### src/rtl/pixel_write_buffer.sv
// rtl/pixel_write_buffer.sv - round-robin engine arbiter feeding a buffered pixel RAM writer
// Optional macro PIXEL_COLOR_MAP_EN remaps iteration counts to colour bytes.
module pixel_write_buffer #(
  parameter int NUM_PROC   = 4,
  parameter int FIFO_DEPTH = 8,
  parameter int H_RES      = 640,
  parameter int V_RES      = 480
) (
  input  logic                          clk_iCLK,
  input  logic                          reset,
  input  logic [NUM_PROC-1:0]           engine_req,
  output logic [NUM_PROC-1:0]           req_ack,
  input  logic [26:0]                   in_word,
  input  logic                          wr_ready,
  output logic                          wr_en,
  output logic [18:0]                   wr_addr,
  output logic [7:0]                    wr_data,
  output logic [$clog2(FIFO_DEPTH):0]   fifo_level,
  output logic [7:0]                    drop_cnt
);

  localparam int PW = (NUM_PROC > 1) ? $clog2(NUM_PROC) : 1;
  localparam int AW = $clog2(FIFO_DEPTH);

  typedef enum logic [1:0] {ST_ARB, ST_ACK, ST_CAP} state_t;

  state_t              state_q, state_d;
  logic [PW-1:0]       rr_q, rr_d, sel_q, sel_d;
  logic [NUM_PROC-1:0] req_ack_q, req_ack_d;
  logic                found;
  logic [PW-1:0]       pick, cand;

  logic [9:0]          cap_x;
  logic [8:0]          cap_y;
  logic [7:0]          cap_iter, cap_data;
  logic [18:0]         cap_addr;
  logic                in_range, push, drop, pop;

  logic [26:0]         mem_q [FIFO_DEPTH];
  logic [AW-1:0]       wr_ptr_q, wr_ptr_d, rd_ptr_q, rd_ptr_d;
  logic [AW:0]         count_q, count_d;
  logic                wr_en_q, wr_en_d;
  logic [18:0]         wr_addr_q, wr_addr_d;
  logic [7:0]          wr_data_q, wr_data_d;
  logic [7:0]          drop_cnt_q, drop_cnt_d;

  // Grant is only issued from ARB when a FIFO slot is guaranteed for the captured result.
  always_comb begin
    state_d   = state_q;
    rr_d      = rr_q;
    sel_d     = sel_q;
    req_ack_d = '0;
    found     = 1'b0;
    pick      = '0;
    cand      = '0;
    for (int i = 0; i < NUM_PROC; i++) begin
      cand = PW'((int'(rr_q) + i) % NUM_PROC);
      if (!found && engine_req[cand]) begin
        found = 1'b1;
        pick  = cand;
      end
    end
    case (state_q)
      ST_ARB: begin
        if (found && (int'(count_q) < FIFO_DEPTH)) begin
          sel_d           = pick;
          req_ack_d[pick] = 1'b1;
          state_d         = ST_ACK;
        end
      end
      ST_ACK: begin
        state_d = ST_CAP;
        rr_d    = (int'(sel_q) == NUM_PROC - 1) ? '0 : sel_q + 1'b1;
      end
      ST_CAP:  state_d = ST_ARB;
      default: state_d = ST_ARB;
    endcase
  end

  assign cap_x    = in_word[26:17];
  assign cap_y    = in_word[16:8];
  assign cap_iter = in_word[7:0];
  assign in_range = (int'(cap_x) < H_RES) && (int'(cap_y) < V_RES);
  assign cap_addr = 19'(cap_x) + 19'(cap_y) * 19'(H_RES);

`ifdef PIXEL_COLOR_MAP_EN
  assign cap_data = (cap_iter == 8'hFF) ? 8'h00 : {cap_iter[4:0], cap_iter[7:5]};
`else
  assign cap_data = cap_iter;
`endif

  assign push = (state_q == ST_CAP) && in_range;
  assign drop = (state_q == ST_CAP) && !in_range;
  assign pop  = (count_q != '0) && wr_ready;

  always_comb begin
    wr_ptr_d   = push ? wr_ptr_q + 1'b1 : wr_ptr_q;
    rd_ptr_d   = pop ? rd_ptr_q + 1'b1 : rd_ptr_q;
    count_d    = count_q;
    if (push && !pop) begin
      count_d = count_q + 1'b1;
    end else if (pop && !push) begin
      count_d = count_q - 1'b1;
    end
    wr_en_d    = pop;
    wr_addr_d  = wr_addr_q;
    wr_data_d  = wr_data_q;
    if (pop) begin
      wr_addr_d = mem_q[rd_ptr_q][26:8];
      wr_data_d = mem_q[rd_ptr_q][7:0];
    end
    drop_cnt_d = drop_cnt_q;
    if (drop && (drop_cnt_q != 8'hFF)) begin
      drop_cnt_d = drop_cnt_q + 1'b1;
    end
  end

  always_ff @(posedge clk_iCLK or posedge reset) begin
    if (reset) begin
      state_q    <= ST_ARB;
      rr_q       <= '0;
      sel_q      <= '0;
      req_ack_q  <= '0;
      wr_ptr_q   <= '0;
      rd_ptr_q   <= '0;
      count_q    <= '0;
      wr_en_q    <= 1'b0;
      wr_addr_q  <= '0;
      wr_data_q  <= '0;
      drop_cnt_q <= '0;
    end else begin
      state_q    <= state_d;
      rr_q       <= rr_d;
      sel_q      <= sel_d;
      req_ack_q  <= req_ack_d;
      wr_ptr_q   <= wr_ptr_d;
      rd_ptr_q   <= rd_ptr_d;
      count_q    <= count_d;
      wr_en_q    <= wr_en_d;
      wr_addr_q  <= wr_addr_d;
      wr_data_q  <= wr_data_d;
      drop_cnt_q <= drop_cnt_d;
    end
  end

  // Storage needs no reset: occupancy is tracked by count_q alone.
  always_ff @(posedge clk_iCLK) begin
    if (push) begin
      mem_q[wr_ptr_q] <= {cap_addr, cap_data};
    end
  end

  assign req_ack    = req_ack_q;
  assign wr_en      = wr_en_q;
  assign wr_addr    = wr_addr_q;
  assign wr_data    = wr_data_q;
  assign fifo_level = count_q;
  assign drop_cnt   = drop_cnt_q;

endmodule

### config.mk
export PLATFORM = asap7
export DESIGN_NAME = pixel_write_buffer
export DESIGN_NICKNAME = d
export VERILOG_FILES = /design/src/rtl/pixel_write_buffer.sv
export SDC_FILE = /design/constraint.sdc
export NUM_CORES = 1
export LEC_CHECK = 0
export ABC_AREA = 0
export ABC_CLOCK_PERIOD_IN_PS = 670
export BUFFER_PORTS_ARGS = -buffer_cell BUFx2_ASAP7_75t_R
export CORE_MARGIN = 2.5
export CORE_UTILIZATION = 50
export CORNER = WC
export CTS_CLUSTER_SIZE = 20
export DETAILED_ROUTE_END_ITERATION = 7
export PLACE_DENSITY = 0.83
export SLEW_MARGIN = 20
export SYNTH_ARGS = -nofsm -noshare
export SYNTH_HDL_FRONTEND = slang
export SYNTH_SLANG_ARGS = --single-unit
### constraint.sdc
# times in ps, capacitances in fF
create_clock -name clk_iCLK -period 670 [get_ports clk_iCLK]
set_input_delay 134 -clock clk_iCLK [delete_from_list [all_inputs] [get_ports clk_iCLK]]
set_output_delay 134 -clock clk_iCLK [all_outputs]
set_load 5 [all_outputs]
==> results.yml, run 1 <==
outcome:
  outcome: "finished clean"
synth:
  yosys.cell_types.count: 40
  ys_seq_area_share_pct: 43.78
  synthAdderAreaFrac_pct: 0.7731
  yosys.area_share.simple_pct: 16.14
  synthXorXnorAreaFrac_pct: 3.039
  ys_warn_count: 1
  synth_area_sq_um: 192.4
  ys_ff_latch: 272
  synth_compound_area_share_pct: 27.86
  synth_cells: 1483
  synth_comb_area_leader: "compound AO/OA/AOI/OAI gates"
  postSynthAreaPerCell_sq_um: 0.1297
floorplan:
  die_h_microns: 24.61
  initial_utilization_pct: 51.33
  die_area_sq_um: 605.8
  core-area_sq_um: 374.7
  die_x_microns: 24.61
  row_count: 71
  pin_count: 78
critical_path:
  crit_fanout: 30
  crit_path_max_incr_delay_ps: 147
  crit_chain: "INVx2 > AND2x2 > AND2x2 > BUFx3 > NOR2x1 > AO21x1"
  crit_arrival_ps: 731
  cp_slowest_cell: "DFFASRHQNx1"
  worst-endpoint-required_ps: 813
  crit_path_end_kind: "flip-flop"
  crit_buf_inv: 2
  cpMostUsedCell: "AND2x2"
  cp_top_family: "simple AND/OR/NAND/NOR gates"
  ff2ff_setup_slack_ps: 82
  crit_type: "reg2reg"
  worstSetupStartpointType: "flip-flop"
clock_tree:
  h-tree-depth: 1
  path_clk_slew_ps: 24
  cts_setup_buffers: 0
  cts_hold_buf: 0
  clkLatencyLatePin_ps: 159
  clockBufferDepth: 3
  cts_buffers: 31
  cts_sinks: 272
  clockRootBuffer: "BUFx4"
  ctsResizeCount: 0
  cts_tree: "done"
timing:
  setup_slack_ps: 82.08
  period_share_pct: 87.75
  tns_ps: 0
  relSlewSlack_pct: 21.42
  clock.fmax_mhz: 1701
  rsz0062_at_grt: "false"
  worstMarginPinSlew_ps: 251.4
  period_needed_ps: 587.9
  skew_ps: 16.59
  drv_slew: 0
  setup_violations: 0
  finalHoldViolCount: 0
cells_and_area:
  multi_input_area_sq_um: 92.01
  ff_latch_area_sq_um: 84.21
  fin_area_sq_um: 209.5
  final_cells: 1765
  diodes: 0
  synthToLayoutAreaGrowth_pct: 8.937
  layout-drive-gt1-share_pct: 32.84
  final_nets: 1639
  fillers: 1809
pwr:
  ir_drop_mv: 3.614
  cellLeakagePower_uw: 2.221
  p_per_area_nw_per_um2: 9745
placed_design:
  place_ws_ps: -32.25
  post-place-cells: 1706
  port_buffers: 77
  hpwl_microns: 2699
  gp_congestion: 0.5581
  dpl-instance-area_sq_um: 201.0
global_route:
  grt_max_degree: 84
  grt_pass1_wl_microns: 6202
  grt_overflow: 0
  grt_pass1_vias: 11900
  grt.total_usage_pct: 7.672
drt:
  drt-total-wl_microns: 4025
  drc_errors: 0
  wl_per_cell_microns: 2.280
  drtAntennaViolNets: 0
  vias_per_cell: 7.530
  dr.pass1.iters: 5
  vias: 13290
  drtIter0Drc: 264
job:
  drv_cap: 0
worst_hold_path:
  hp-class: "in2reg"
## worst paths after layout
| kind | startpoint | endpoint | cells after the start |
|---|---|---|---|
| min in group asynchronous | reset | drop_cnt[4]$_DFFE_PP0P_ | 2 |
| setup reg to reg | wr_ptr_q[2]$_DFFE_PP0P_ | mem_q[5][18]$_DFFE_PP_ | 6 |
| setup / recovery | wr_ptr_q[2]$_DFFE_PP0P_ | mem_q[5][18]$_DFFE_PP_ | 6 |
| max in group asynchronous | reset | rd_ptr_q[0]$_DFFE_PP0P_ | 3 |
| hold / removal | in_word[17] | mem_q[5][8]$_DFFE_PP_ | 2 |
| hold reg to reg | drop_cnt[6]$_DFFE_PP0P_ | drop_cnt[6]$_DFFE_PP0P_ | 1 |
## cells by family (layout without fill, tap and decap cells)
kind of cell / Yosys count / in the layout
AOI/OAI and AO/OA: 528 / 528
and+or+nand+nor: 351 / 351
buffers and inverters: 287 / 372
DFF: 272 / 272
xor gates and xnor gates: 36 / 36
adders and majority gates: 8 / 8
other: 1 / 56
## state kept, by name (all words and copies together), names as in the netlist
register,count
mem_q,216
wr_addr,19
drop_cnt,8
wr_data,8
fifo_level,4
req_ack,4
rd_ptr_q,3
wr_ptr_q,3
rr_q,2
sel_q,2
state_q,2
wr_en,1
## layer usage
layer	wire [microns]	vias up	track usage, %
M1	-	5094	-
M2	1405	7215	17.17
M3	2020	841	16.34
M4	453	141	1.469
M5	145	0	2.073
M6	0	0	0
M7	0	-	0
## worst reg2reg max path, stage by stage (launching register included)
cell and delay [ps]:
DFFASRHQNx1 147, INVx2 86, AND2x2 131, AND2x2 67
BUFx3 67, NOR2x1 38, AO21x1 37
## stage by stage
step	util, %	power, uW	hold WS [ps]
detailed placement	53.63	1743	95.09
global route	55.92	2106	15.19
global placement	53.63	1728	93.68
CTS	55.75	2031	19.82
floorplan	-	1624	88.95
finish	55.92	2042	24.52
## placed cells by master (no fill, tap or decap), drive strengths merged, types with 34 or more instances in the layout
cell / n
AO21: 238
BUF: 187
DFFASRHQN: 56
DFFHQN: 216
INV: 185
NAND2: 162
NOR2: 82
OA21: 155
OA211: 111
OR3: 34
TIEHI: 56
## cells in the mapped netlist, drive strengths merged
master     instances  area [sq um]
OR4                8        0.8165
OA31               4        0.8748
AOI22              3        0.4374
OA21             155         15.82
AND2              21         1.837
FA                 6         1.225
TIEHI              1       0.04374
AO32               1        0.1166
XOR2              10         1.633
AO31               2        0.4666
MAJ                2        0.2624
AND3              31         2.712
DFFHQN           216         62.99
AO221              4        0.5978
DFFASRHQN         56         21.23
AND4               3        0.3062
XNOR2             26         4.214
BUF              107         8.267
AOI221             1        0.2041
OAI21              3        0.3499
NAND3              1        0.1604
NOR2              82         7.173
AO21             238         20.86
INV              180         7.873
AO22               2        0.2624
AO211              1        0.2333
OR3               34         2.974
NAND2            162         14.17
OR2                8        0.7290
AOI21              2        0.2333
OA211            111         12.95
NOR3               1        0.1604
AOI211             1        0.1750
## area by class of cell
| type | instances | area share, % |
|---|---|---|
| multi-input cells | 923 | 43.91 |
| flip-flops and latches | 272 | 40.19 |
| repair buffers | 135 | 5.191 |
| inverters | 180 | 3.778 |
| clock buffers | 52 | 3.590 |
| well taps | 142 | 1.976 |
| tie cells | 56 | 1.169 |
| clock inverters | 5 | 0.1948 |
## power by group
group,switching (uW),internal [uW]
Combinational,455,498
Clock,134,163
Sequential,96.8,693
Total,686,1350
Note: power is estimated with default switching activity, not from simulation.
==> inputs of run 2 (changes only) <==
Settings changed: RECOVER_POWER set to 25.
==> run 2 against run 1 <==
The run now ends with max-slew violations unresolved. Global-route usage unchanged. Combinational power barely moved. Routed wire length unchanged. Sequential power barely moved. Cell area about the same. Non-clock buffer count did not move. Power about the same. Core utilization about the same. Highest routed layer unchanged.
==> results.yml, run 2 (synthesized netlist as in run 1, its figures left out) <==
critical_path:
  crit_type: "reg2reg"
  ff2ff_setup_slack_ps: 83
  ff2ff_path_depth: 6
  r2r_start: "wr_ptr_q[2]$_DFFE_PP0P_"
  crit_arrival_ps: 731
  worstReg2RegEnd: "mem_q[5][24]$_DFFE_PP_"
  cp_slowest_cell: "DFFASRHQNx1"
  crit_path_end_kind: "flip-flop"
  crit_chain: "INVx2 > AND2x2 > AND2x2 > BUFx3 > NOR2x1 > AO21x1"
  worst-endpoint-required_ps: 813
  crit_buf_inv: 2
  worstSetupStartpointType: "flip-flop"
  crit_fanout: 30
  crit_path_max_incr_delay_ps: 147
  cp_top_family: "simple AND/OR/NAND/NOR gates"
  cpMostUsedCell: "AND2x2"
placed_design:
  hpwl_microns: 2699
  port_buffers: 77
  gp_congestion: 0.5581
  post-place-cells: 1706
drt:
  wl_m2_microns: 1405
  vias_per_cell: 7.516
  wl_m3_microns: 2030
  dr_wl_m4_microns: 446
  wl_per_cell_microns: 2.280
  drc_errors: 0
  vias: 13270
  top_layer: "M5"
  dr.pass1.iters: 4
  drtIter0Drc: 294
  drtAntennaViolNets: 0
  drt-total-wl_microns: 4025
pwr:
  ir_drop_mv: 3.616
  power_frac_seq_pct: 38.7
  p_switching_uw: 685.9
  netSwitchingFraction_pct: 33.59
  p_per_area_nw_per_um2: 9748
  internal_power_uw: 1354
  p_clk_share_pct: 14.5
  cellLeakagePower_uw: 2.217
  combinationalPowerShare_pct: 46.7
  power_uw: 2042
cells_and_area:
  layout_commonest_cell: "AO21x1"
  final_cells: 1765
  synthToLayoutAreaGrowth_pct: 8.891
  largest-register: "mem_q"
  layout-drive-gt1-share_pct: 32.78
  most-common-layout-cells: "235 x AO21x1, 216 x DFFHQNx1, 179 x INVx1"
  postLayoutCoreUtil_pct: 55.89
  largest_register_ffs: 216
  final_nets: 1639
  fillers: 1810
  diodes: 0
floorplan:
  initial_utilization_pct: 51.33
  pin_count: 78
  die_x_microns: 24.61
  die_area_sq_um: 605.8
  core-area_sq_um: 374.7
  die_h_microns: 24.61
  row_count: 71
clock_tree:
  cts_tree: "done"
  clockRootBuffer: "BUFx4"
  cts_hold_buf: 0
  cts_sinks: 272
  clockBufferDepth: 3
  ctsResizeCount: 0
  h-tree-depth: 1
  cts_setup_buffers: 0
  path_clk_slew_ps: 24
  clkLatencyLatePin_ps: 160
  cts_buffers: 31
timing:
  relSlewSlack_pct: -94.55
  drv_slew: 43
  rsz0062_at_grt: "false"
  finalHoldViolCount: 0
  clock.fmax_mhz: 1703
  setup_violations: 0
  period_share_pct: 87.67
  tns_ps: 0
  skew_ps: 16.78
  worstMarginPinSlew_ps: 622.5
  period_needed_ps: 587.4
worst_hold_path:
  hp-class: "in2reg"
  whs_endpoint: "mem_q[5][8]$_DFFE_PP_"
  whs_path_depth: 2
  hp-start: "in_word[17]"
global_route:
  grt_overflow: 0
  grt_pass1_wl_microns: 6202
  grt_pass1_vias: 11900
  grt_max_degree: 84
  grt.total_usage_pct: 7.672
job:
  drv_cap: 0
outcome:
  outcome: "complete, but fails checks"
  violations: "max-slew violations"
## run 2: changes by cell type in the layout (fill, tap and decap cells not counted)
cell   change
BUFx5      -1
BUFx2      +2
BUFx3      -1
INVx3      -1
INVx1      +1
## run 2: power by group through the flow
stage,clock (uW),combinational [uW],sequential (uW)
after global routing,310,996,800
after floorplan,0,832,792
after detailed placement,0,939,804
after global placement,0,926,801
after CTS,297,942,791
final,297,954,791
## run 2: metrics by stage
| stage | setup WS (ps) | hold slack [ps] | instance area (sq um) |
|---|---|---|---|
| global route | 67.82 | 15.19 | 209.5 |
| floorplan | -48.84 | 88.95 | 194.9 |
| detailed placement | -32.25 | 95.09 | 201.0 |
| finish | 82.64 | 24.27 | 209.5 |
| CTS | 85.54 | 19.82 | 208.9 |
| global placement | -25.67 | 93.68 | 201.0 |
## run 2: worst max path at each step
stage,slack [ps],depth (start not counted),to,start
4_1_cts,86,6,mem_q[5][24]$_DFFE_PP_,wr_ptr_q[2]$_DFFE_PP0P_
3_5_place_dp,-32,12,mem_q[6][25]$_DFFE_PP_,in_word[10]
3_3_place_gp,-26,12,mem_q[6][25]$_DFFE_PP_,in_word[10]
6_report,83,6,mem_q[5][24]$_DFFE_PP_,wr_ptr_q[2]$_DFFE_PP0P_
5_1_grt,68,6,mem_q[5][24]$_DFFE_PP_,wr_ptr_q[2]$_DFFE_PP0P_
2_1_floorplan,-49,12,mem_q[3][25]$_DFFE_PP_,in_word[10]
## run 2: routing by layer
layer / GRT usage (%) / vias to the layer above
M7: 0 / -
M6: 0 / 0
M5: 2.073 / 0
M4: 1.469 / 136
M3: 16.34 / 844
M2: 17.17 / 7191
M1: - / 5094
## run 2: area by class of cell
| class | count | area (sq um) | share of cell area [%] |
|---|---|---|---|
| Clock buffer | 52 | 7.523 | 3.592 |
| Clock inverter | 5 | 0.4082 | 0.1949 |
| Inverter | 180 | 7.888 | 3.766 |
| Multi-Input combinational cell | 923 | 92.01 | 43.93 |
| Sequential cell | 272 | 84.21 | 40.21 |
| Tap cell | 142 | 4.141 | 1.977 |
| Tie cell | 56 | 2.449 | 1.169 |
| Timing Repair Buffer | 135 | 10.82 | 5.165 |
==> inputs of run 3 (changes only) <==
Settings changed: ABC_CLOCK_PERIOD_IN_PS 670 to 720, CTS_CLUSTER_SIZE 20 to 16, PLACE_DENSITY 0.83 to 0.8.
Clock period 670 ps to 720 ps, I/O delays scaled along.
==> run 3 against run 2 <==
The run still ends with max-slew violations unresolved. Via count grew 0.26%. Core utilization is 0.19 points lower. Count of clock-buffer cells in the layout is 3 higher. Hold slack improved by 31 ps. Clock power down 6%.
==> results.yml, run 3 (synthesized netlist as in run 1, its figures left out) <==
global_route:
  grt_max_degree: 78
  grt-busiest-layer: "M2"
  m4_usage_pct: 1.860
  grt_overflow: 0
  grt_pass1_wl_microns: 6193
  grt.total_usage_pct: 7.747
  m2_usage_pct: 17.67
  grt_pass1_vias: 11780
  use_m3_pct: 16.07
timing:
  finalHoldViolCount: 0
  setup_violations: 0
  skew_ps: 12.10
  setup_slack_ps: 114.8
  relSlewSlack_pct: -61.52
  clock.fmax_mhz: 1652
  worstMarginPinSlew_ps: 516.9
  period_needed_ps: 605.2
  drv_slew: 40
  period_share_pct: 84.05
  rsz0062_at_grt: "false"
cells_and_area:
  most-common-layout-cells: "235 x AO21x1, 216 x DFFHQNx1, 179 x INVx1"
  layout_commonest_cell: "AO21x1"
  fin_area_sq_um: 208.7
  fillers: 1867
  synthToLayoutAreaGrowth_pct: 8.512
  layout-drive-gt1-share_pct: 32.53
  largest_register_ffs: 216
  final_nets: 1633
  postLayoutCoreUtil_pct: 55.70
  diodes: 0
  largest-register: "mem_q"
placed_design:
  place_ws_ps: 12.27
  gp_congestion: 0.5434
  port_buffers: 77
  dpl-instance-area_sq_um: 200.6
  hpwl_microns: 2638
drt:
  drt-total-wl_microns: 4022
  drc_errors: 0
  dr.pass1.iters: 4
  vias: 13300
  drtAntennaViolNets: 0
  drtIter0Drc: 314
  wl_per_cell_microns: 2.287
  vias_per_cell: 7.561
clock_tree:
  h-tree-depth: 2
  cts_sinks: 272
  path_clk_slew_ps: 23
  clockRootBuffer: "BUFx4"
  cts_hold_buf: 0
  cts_tree: "done"
  cts_buffers: 34
  clkLatencyLatePin_ps: 138
  ctsResizeCount: 0
  clockBufferDepth: 3
  cts_setup_buffers: 0
floorplan:
  core-area_sq_um: 374.7
  die_x_microns: 24.61
  pin_count: 78
  row_count: 71
  initial_utilization_pct: 51.33
  die_area_sq_um: 605.8
  die_h_microns: 24.61
critical_path:
  crit_type: "in2reg"
  cp_top_family: "simple AND/OR/NAND/NOR gates"
  worstSetupStartpointType: "primary input"
  crit_buf_inv: 4
  crit_path_max_incr_delay_ps: 104
  crit_path_end_kind: "flip-flop"
  cpMostUsedCell: "BUFx2"
  crit_fanout: 28
  worst-endpoint-required_ps: 844
  crit_arrival_ps: 729
  crit_chain: "BUFx2 > BUFx2 > AND4x1 > OR4x1 > NOR2x1 > BUFx2 > AND2x2 > BUFx5 > NOR2x1 > AO21x1"
  cp_slowest_cell: "BUFx2"
pwr:
  p_per_area_nw_per_um2: 9073
  power_uw: 1894
  cellLeakagePower_uw: 2.205
  ir_drop_mv: 2.785
job:
  drv_cap: 0
outcome:
  violations: "max-slew violations"
  outcome: "complete, but fails checks"
worst_hold_path:
  hp-class: "in2reg"
-- run 3: changes by cell type in the layout (fill, tap and decap cells not counted), moves of 2 or more --
cell,previous run,this run
BUFx3,13,4
BUFx2,121,118
BUFx4,3,6
BUFx6f,1,4
BUFx16f,2,0
BUFx5,5,7
-- run 3: final cells by class --
cell class,instances,area (sq um),area share (%)
sequential,272,84.21,40.35
tie,56,2.449,1.174
timing repair buffer,126,9.842,4.715
clock inverter,5,0.4082,0.1956
tap,142,4.141,1.984
multi-input combinational,923,92.01,44.08
inverter,180,7.888,3.779
clock buffer,55,7.771,3.723
-- run 3: worst reg2reg max path: cells and delay by family (launching register included) --
family                 cells  stage delay [ps]
AND/OR/NAND/NOR            4              240
AO/OA/AOI/OAI              1               35
buffers and inverters      2              173
flip-flops                 1              115
-- run 3: layer usage --
metal | up-vias | share of wire [%] | wire length, microns
M7 | - | 0 | 0
M6 | 0 | 0 | 0
M5 | 2 | 3.2 | 128
M4 | 127 | 12 | 484
M3 | 851 | 50 | 1991
M2 | 7237 | 35 | 1418
M1 | 5083 | - | -
-- run 3: final timing paths --
check	to	start	slack, ps	depth (start not counted)
max in group asynchronous	wr_addr[5]$_DFFE_PP0P_	reset	329	3
max reg2reg	mem_q[5][24]$_DFFE_PP_	state_q[1]$_DFFE_PP0P_	144	7
min in group asynchronous	wr_addr[11]$_DFFE_PP0P_	reset	145	2
min	mem_q[5][7]$_DFFE_PP_	in_word[7]	56	2
max	mem_q[5][24]$_DFFE_PP_	in_word[13]	115	10
min reg2reg	drop_cnt[6]$_DFFE_PP0P_	drop_cnt[6]$_DFFE_PP0P_	96	1
-- run 3: stage by stage --
| step | hold slack (ps) | std cells | setup TNS, ps |
|---|---|---|---|
| floorplan | 88.95 | 1538 | -112.9 |
| global placement | 94.31 | 1699 | 0 |
| detailed placement | 95.91 | 1699 | 0 |
| CTS | 47.63 | 1759 | 0 |
| global route | 45.87 | 1759 | 0 |
| finish | 55.52 | 1759 | 0 |
-- run 3: power breakdown --
part | total, uW | switching (uW) | internal [uW]
clock network | 279 | 124 | 155
logic | 880 | 422 | 457
registers | 735 | 88.7 | 646
total | 1890 | 634 | 1260
